===== config.mk =====
export PLATFORM = ihp-sg13g2
export DESIGN_NAME = quickq_cmd_driver_flat
export DESIGN_NICKNAME = d
export VERILOG_FILES = /design/src/rtl/quickq_pkg.sv /design/src/rtl/quickq_cmd_driver_if.sv /design/src/rtl/quickq_timeout_ctr.sv /design/src/rtl/quickq_cmd_driver.sv /design/src/flat_wrapper.sv
export SDC_FILE = /design/constraint.sdc
export NUM_CORES = 1
export LEC_CHECK = 0
export BUFFER_PORTS_ARGS = -buffer_cell sg13g2_buf_2
export CORE_UTILIZATION = 33
export CTS_CLUSTER_DIAMETER = 50
export DETAILED_ROUTE_END_ITERATION = 12
export GPL_TIMING_DRIVEN = 0
export PLACE_DENSITY = 0.67
export SYNTH_ARGS = -nofsm -noshare
export SYNTH_HDL_FRONTEND = slang
export SYNTH_HIERARCHICAL = 1
export SYNTH_SLANG_ARGS = --single-unit

===== constraint.sdc =====
create_clock -name clk -period 2.6 [get_ports clk]
set_input_delay 0.39 -clock clk [delete_from_list [all_inputs] [get_ports clk]]
set_output_delay 0.39 -clock clk [all_outputs]
set_load 0.02 [all_outputs]

===== src/rtl/quickq_pkg.sv =====
// rtl/quickq_pkg.sv - shared op, status and state types for the QuickQ command driver
package quickq_pkg;

   typedef enum logic {
      OP_ENQ = 1'b0,
      OP_DEQ = 1'b1
   } op_e;

   typedef enum logic [1:0] {
      ST_OK      = 2'b00,
      ST_FULL    = 2'b01,
      ST_EMPTY   = 2'b10,
      ST_TIMEOUT = 2'b11
   } status_e;

   typedef enum logic [1:0] {
      S_IDLE,
      S_ISSUE,
      S_WAIT,
      S_RESP
   } drv_state_e;

endpackage


===== src/rtl/quickq_cmd_driver_if.sv =====
// rtl/quickq_cmd_driver_if.sv - host command/response handshake bundle for the QuickQ driver
interface quickq_cmd_driver_if #(
   parameter int W = 32
);
   logic         cmd_valid;
   logic         cmd_ready;
   logic         cmd_op;
   logic [W-1:0] cmd_data;
   logic         rsp_valid;
   logic         rsp_ready;
   logic [W-1:0] rsp_data;
   logic [1:0]   rsp_status;

   modport master (
      output cmd_valid, cmd_op, cmd_data, rsp_ready,
      input  cmd_ready, rsp_valid, rsp_data, rsp_status
   );

   modport slave (
      input  cmd_valid, cmd_op, cmd_data, rsp_ready,
      output cmd_ready, rsp_valid, rsp_data, rsp_status
   );
endinterface


===== src/rtl/quickq_timeout_ctr.sv =====
// rtl/quickq_timeout_ctr.sv - in-flight cycle counter; expired once the count reaches TIMEOUT-1
module quickq_timeout_ctr #(
   parameter int TIMEOUT = 64
) (
   input  logic clk,
   input  logic rst,
   input  logic clear,
   input  logic enable,
   output logic expired
);
   localparam int CW = $clog2(TIMEOUT);

   logic [CW-1:0] cnt;

   assign expired = (cnt == CW'(TIMEOUT - 1));

   always_ff @(posedge clk or negedge rst) begin
      if (!rst) begin
         cnt <= '0;
      end else if (clear) begin
         cnt <= '0;
      end else if (enable && !expired) begin
         cnt <= cnt + CW'(1);
      end
   end
endmodule


===== src/rtl/quickq_cmd_driver.sv =====
// rtl/quickq_cmd_driver.sv - single-outstanding QuickQ core initiator; QUICKQ_DRV_STATS_EN adds response counters
module quickq_cmd_driver
   import quickq_pkg::*;
#(
   parameter int W       = 32,
   parameter int TIMEOUT = 64
`ifdef QUICKQ_DRV_STATS_EN
   ,
   parameter int CNT_W   = 16
`endif
) (
   input  logic                 clk,
   input  logic                 rst,
   quickq_cmd_driver_if.slave   host,
   output logic                 q_enq,
   output logic                 q_deq,
   output logic [W-1:0]         q_data,
   input  logic                 q_done,
   input  logic                 q_full,
   input  logic                 q_empty,
   input  logic [W-1:0]         q_min
`ifdef QUICKQ_DRV_STATS_EN
   ,
   output logic [CNT_W-1:0]     stat_enq,
   output logic [CNT_W-1:0]     stat_deq,
   output logic [CNT_W-1:0]     stat_err
`endif
);

   drv_state_e   state;
   op_e          op_q;
   op_e          cmd_op;
   status_e      status_q;
   logic         cmd_ready_q;
   logic         rsp_valid_q;
   logic [W-1:0] rsp_data_q;
   logic         accept;
   logic         rsp_hs;
   logic         in_flight;
   logic         tmo_expired;

   assign cmd_op    = op_e'(host.cmd_op);
   assign accept    = cmd_ready_q & host.cmd_valid;
   assign rsp_hs    = rsp_valid_q & host.rsp_ready;
   assign in_flight = (state == S_ISSUE) || (state == S_WAIT);

   assign host.cmd_ready  = cmd_ready_q;
   assign host.rsp_valid  = rsp_valid_q;
   assign host.rsp_data   = rsp_data_q;
   assign host.rsp_status = status_q;

   // Held at zero outside ISSUE/WAIT, so the count reads 0 in the ISSUE cycle.
   quickq_timeout_ctr #(
      .TIMEOUT (TIMEOUT)
   ) u_tmo (
      .clk     (clk),
      .rst     (rst),
      .clear   (!in_flight),
      .enable  (in_flight),
      .expired (tmo_expired)
   );

   always_ff @(posedge clk or negedge rst) begin
      if (!rst) begin
         state       <= S_IDLE;
         op_q        <= OP_ENQ;
         status_q    <= ST_OK;
         cmd_ready_q <= 1'b0;
         rsp_valid_q <= 1'b0;
         rsp_data_q  <= '0;
         q_enq       <= 1'b0;
         q_deq       <= 1'b0;
         q_data      <= '0;
      end else begin
         case (state)
            S_IDLE: begin
               if (accept) begin
                  cmd_ready_q <= 1'b0;
                  op_q        <= cmd_op;
                  if (cmd_op == OP_ENQ && q_full) begin
                     rsp_valid_q <= 1'b1;
                     status_q    <= ST_FULL;
                     rsp_data_q  <= '0;
                     state       <= S_RESP;
                  end else if (cmd_op == OP_DEQ && q_empty) begin
                     rsp_valid_q <= 1'b1;
                     status_q    <= ST_EMPTY;
                     rsp_data_q  <= '0;
                     state       <= S_RESP;
                  end else begin
                     // DEQ carries no payload, so the core sees zero rather than stale host data.
                     q_enq  <= (cmd_op == OP_ENQ);
                     q_deq  <= (cmd_op == OP_DEQ);
                     q_data <= (cmd_op == OP_ENQ) ? host.cmd_data : '0;
                     state  <= S_ISSUE;
                  end
               end else begin
                  cmd_ready_q <= 1'b1;
               end
            end
            S_ISSUE, S_WAIT: begin
               q_enq <= 1'b0;
               q_deq <= 1'b0;
               if (q_done) begin
                  rsp_valid_q <= 1'b1;
                  status_q    <= ST_OK;
                  rsp_data_q  <= (op_q == OP_DEQ) ? q_min : '0;
                  q_data      <= '0;
                  state       <= S_RESP;
               end else if (state == S_WAIT && tmo_expired) begin
                  rsp_valid_q <= 1'b1;
                  status_q    <= ST_TIMEOUT;
                  rsp_data_q  <= '0;
                  q_data      <= '0;
                  state       <= S_RESP;
               end else begin
                  state <= S_WAIT;
               end
            end
            S_RESP: begin
               if (rsp_hs) begin
                  rsp_valid_q <= 1'b0;
                  cmd_ready_q <= 1'b1;
                  state       <= S_IDLE;
               end
            end
            default: state <= S_IDLE;
         endcase
      end
   end

`ifdef QUICKQ_DRV_STATS_EN
   always_ff @(posedge clk or negedge rst) begin
      if (!rst) begin
         stat_enq <= '0;
         stat_deq <= '0;
         stat_err <= '0;
      end else if (rsp_hs) begin
         if (status_q != ST_OK) begin
            if (stat_err != '1) stat_err <= stat_err + CNT_W'(1);
         end else if (op_q == OP_ENQ) begin
            if (stat_enq != '1) stat_enq <= stat_enq + CNT_W'(1);
         end else begin
            if (stat_deq != '1) stat_deq <= stat_deq + CNT_W'(1);
         end
      end
   end
`endif

endmodule


===== src/flat_wrapper.sv =====
// flat-port wrapper written by rule: the top's interface ports become plain ports
module quickq_cmd_driver_flat import quickq_pkg::*;
#(
   parameter int W       = 32,
   parameter int TIMEOUT = 64

)
  (clk, rst, q_enq, q_deq, q_data, q_done, q_full, q_empty, q_min, host_cmd_valid, host_cmd_op, host_cmd_data, host_rsp_ready, host_cmd_ready, host_rsp_valid, host_rsp_data, host_rsp_status);
  quickq_cmd_driver_if #(.W(W)) host_i ();
  input  logic clk;
  input  logic rst;
  output logic q_enq;
  output logic q_deq;
  output logic [W-1:0] q_data;
  input  logic q_done;
  input  logic q_full;
  input  logic q_empty;
  input  logic [W-1:0] q_min;
  input wire logic [$bits(host_i.cmd_valid)-1:0] host_cmd_valid;
  input wire logic [$bits(host_i.cmd_op)-1:0] host_cmd_op;
  input wire logic [$bits(host_i.cmd_data)-1:0] host_cmd_data;
  input wire logic [$bits(host_i.rsp_ready)-1:0] host_rsp_ready;
  output wire logic [$bits(host_i.cmd_ready)-1:0] host_cmd_ready;
  output wire logic [$bits(host_i.rsp_valid)-1:0] host_rsp_valid;
  output wire logic [$bits(host_i.rsp_data)-1:0] host_rsp_data;
  output wire logic [$bits(host_i.rsp_status)-1:0] host_rsp_status;
  assign host_i.cmd_valid = host_cmd_valid;
  assign host_i.cmd_op = host_cmd_op;
  assign host_i.cmd_data = host_cmd_data;
  assign host_i.rsp_ready = host_rsp_ready;
  assign host_cmd_ready = host_i.cmd_ready;
  assign host_rsp_valid = host_i.rsp_valid;
  assign host_rsp_data = host_i.rsp_data;
  assign host_rsp_status = host_i.rsp_status;
  quickq_cmd_driver #(.W(W), .TIMEOUT(TIMEOUT)) u_core (.clk(clk), .rst(rst), .host(host_i), .q_enq(q_enq), .q_deq(q_deq), .q_data(q_data), .q_done(q_done), .q_full(q_full), .q_empty(q_empty), .q_min(q_min));
endmodule

==> qor.yml <==
ant_nets: 0
max-cap-violations: 0
coreArea_sq_um: 19100
area_delta_synth_final_pct: 34.0
pwr-share-clk: 0.252
hold_buffers: 0
clockBufferDepth: 2
htree_levels: 4
synth_seq_cells: 79
start_kind: "flop"
die_x_um: 176
num_io_pins: 142
syn_inst: 340
critPathCaptureType: "flop"
drive_gt1_frac: 0.348
row_count: 36
worstSetupPathType: "reg2reg"
numCtsBuffers: 17
seqCellArea_sq_um: 3870
synth_top_area_cell: "dfrbpq_1"
status: "complete, but fails checks"
p_sw_frac: 0.250
hold_start: "host_rsp_ready"
rsz0062_at_grt: "no"
min_path_type: "in2reg"
dieArea_sq_um: 31000
start_util: 0.343
cts_sinks: 79
clock_skew_ns: 0.0109
slowest_delay_ns: 0.19
use_metal2: 0.153
fillers: 1105
required_ns: 2.78
setup_tns_ns: 0
top_usage_layer: "Metal2"
antenna_cells: 0
cts_root_buffer: "buf_8"
slew_viol_final: 0
synth_nets: 412
final.period_utilization: 0.617
syn_area_per_cell_sq_um: 19.3
violations: "max-fanout violations"
port-buffer-count: 141
path_depth: 10
cp.buffers_inverters: 5
max_freq_mhz: 624
synth.area.top_cells: "dfrbpq_1 (59%), mux2_1 (9.7%), o21ai_1 (5.5%)"
die_y_um: 176
grt_max_degree: 17
cts_setup_buffers: 0
slowest_stage: "dfrbpq_1"
hold_depth: 2
drtIter0Drc: 133
drc: 0
hpwlAfterDp_um: 11900
synth_cell_types: 27
dr.pass1.iters: 4
grt_antenna_before_repair: 0
tapCellCount: 0
grt_pass1_vias: 3211
grt_util_metal3: 0.111
hold_viol: 0
arrival_ns: 1.78
synth_area_sq_um: 6570
crit_path_start: "u_core/state[0]"
power_frac_comb: 0.281
grt_use_total: 0.0651
path_clk_slew_ns: 0.03
worstMarginPinSlew_ns: 0.250
final_cell_mix: "buf_2 (142), dfrbpq_1 (79), inv_1 (40), o21ai_1 (40), nand2_1 (39)"
post_drt_wl_per_cell_um: 28.3
period_needed_ns: 1.60
vias_per_cell: 5.57
crit_chain: "buf_8, buf_1, nor2b_2, nor2b_2, inv_4, nor2_2, buf_8, buf_1, and2_1, mux2_1"
finalSetupViolCount: 0
grt_pass1_wl_um: 22600
cp_max_fo: 8
totalWireLength_um: 14900
final_nets: 599
fin_total_pwr_uw: 5210
ys_warn_count: 5
multiInputGateArea_sq_um: 2150
gp_congestion: 0.562
dr_total_vias: 2929
cts_tree: "done"
overflow: 0
crit_family: "simple AND/OR/NAND/NOR gates"
mostFrequentLayoutCell: "buf_2"
yosysTopAreaCellShare: 0.589
ff2ff_path_depth: 10
power.switching_uw: 1300
total_leakage_power_uw: 0.718
peakVddDrop_uv: 7370
p_int_uw: 3910
drv_fanout: 1
powerDensity_nw_per_um2: 593
power_frac_seq: 0.467
ys_seq_area_frac: 0.589
clk_latency_ns: 0.30
slew_headroom: 0.900
metal4_usage: 0
fin_hold_ws_ns: 0.249
rr_startpoint: "u_core/state[0]"
cts_resized: 0
[power groups by stage]
stage          Combinational [uW]  Sequential, uW  Clock [uW]
2_1_floorplan                 683            2650           0
3_3_place_gp                 1420            2430           0
3_5_place_dp                 1490            2440           0
4_1_cts                      1490            2440        1340
5_1_grt                      1590            2470        1380
6_report                     1470            2430        1310
[cells in the mapped netlist]
master and count:
and4_2 1, or2_1 1, nor2_2 1, buf_2 1, dfrbpq_1 79, and3_1 6
a21o_1 2, nor2b_1 3, or2_2 2, and2_1 36, nand2_1 39, inv_4 1
buf_8 9, o21ai_1 40, inv_1 39, and4_1 1, buf_4 7, a22oi_1 2
mux2_1 35, nor2b_2 2, nor3_1 7, a221oi_1 1, a21oi_1 10, nand2b_2 1
nand2b_1 1, nor2_1 8, nand3_1 5
[metal layers]
| metal | up-vias | wire [um] |
|---|---|---|
| Metal1 | 1548 | - |
| Metal2 | 1345 | 7550 |
| Metal3 | 36 | 7130 |
| Metal4 | 0 | 202 |
| Metal5 | - | 0 |
[worst paths after layout]
kind,end,slack (ns)
max in group asynchronous,u_core/q_data[28],1.27
min reg2reg,u_core/host.rsp_data[28],0.30
min in group asynchronous,u_core/q_data[30],0.50
max,u_core/q_data[17],1.0
min,u_core/host.rsp_valid,0.25
max reg2reg,u_core/q_data[17],1.0
[metrics by stage]
step | util | worst slack [ns] | area (sq um) | cells
final | 0.460 | 0.997 | 8800 | 526
after global routing | 0.460 | 0.867 | 8800 | 526
after CTS | 0.460 | 0.986 | 8800 | 526
after detailed placement | 0.420 | 0.899 | 8040 | 508
after global placement | 0.410 | 0.975 | 7850 | 481
after floorplan | - | 1.37 | 6570 | 340
[registers in the layout, summed over array words and instances, names as in the netlist]
register and count:
u_core/host.rsp_status 2, u_core/host.cmd_ready 1, u_core/state 2, u_core/u_tmo/cnt 6, u_core/op_q 1, u_core/q_data 32, u_core/q_enq 1, u_core/host.rsp_data 32
u_core/q_deq 1, u_core/host.rsp_valid 1
[cells by family after synthesis]
kind of cell | Yosys count | synth area share
flip-flops | 79 | 0.589
multiplexers | 35 | 0.0967
buffers and inverters | 57 | 0.0832
AO/OA/AOI/OAI | 55 | 0.0784
AND/OR/NAND/NOR | 114 | 0.152
[final cells by class]
class,count,share of cell area
Sequential cell,79,0.440
Clock inverter,1,0.000619
Buffer,17,0.0367
Inverter,40,0.0254
Timing Repair Buffer,168,0.168
Clock buffer,17,0.0852
Multi-Input combinational cell,204,0.245
Note: power is estimated with default switching activity, not from simulation.
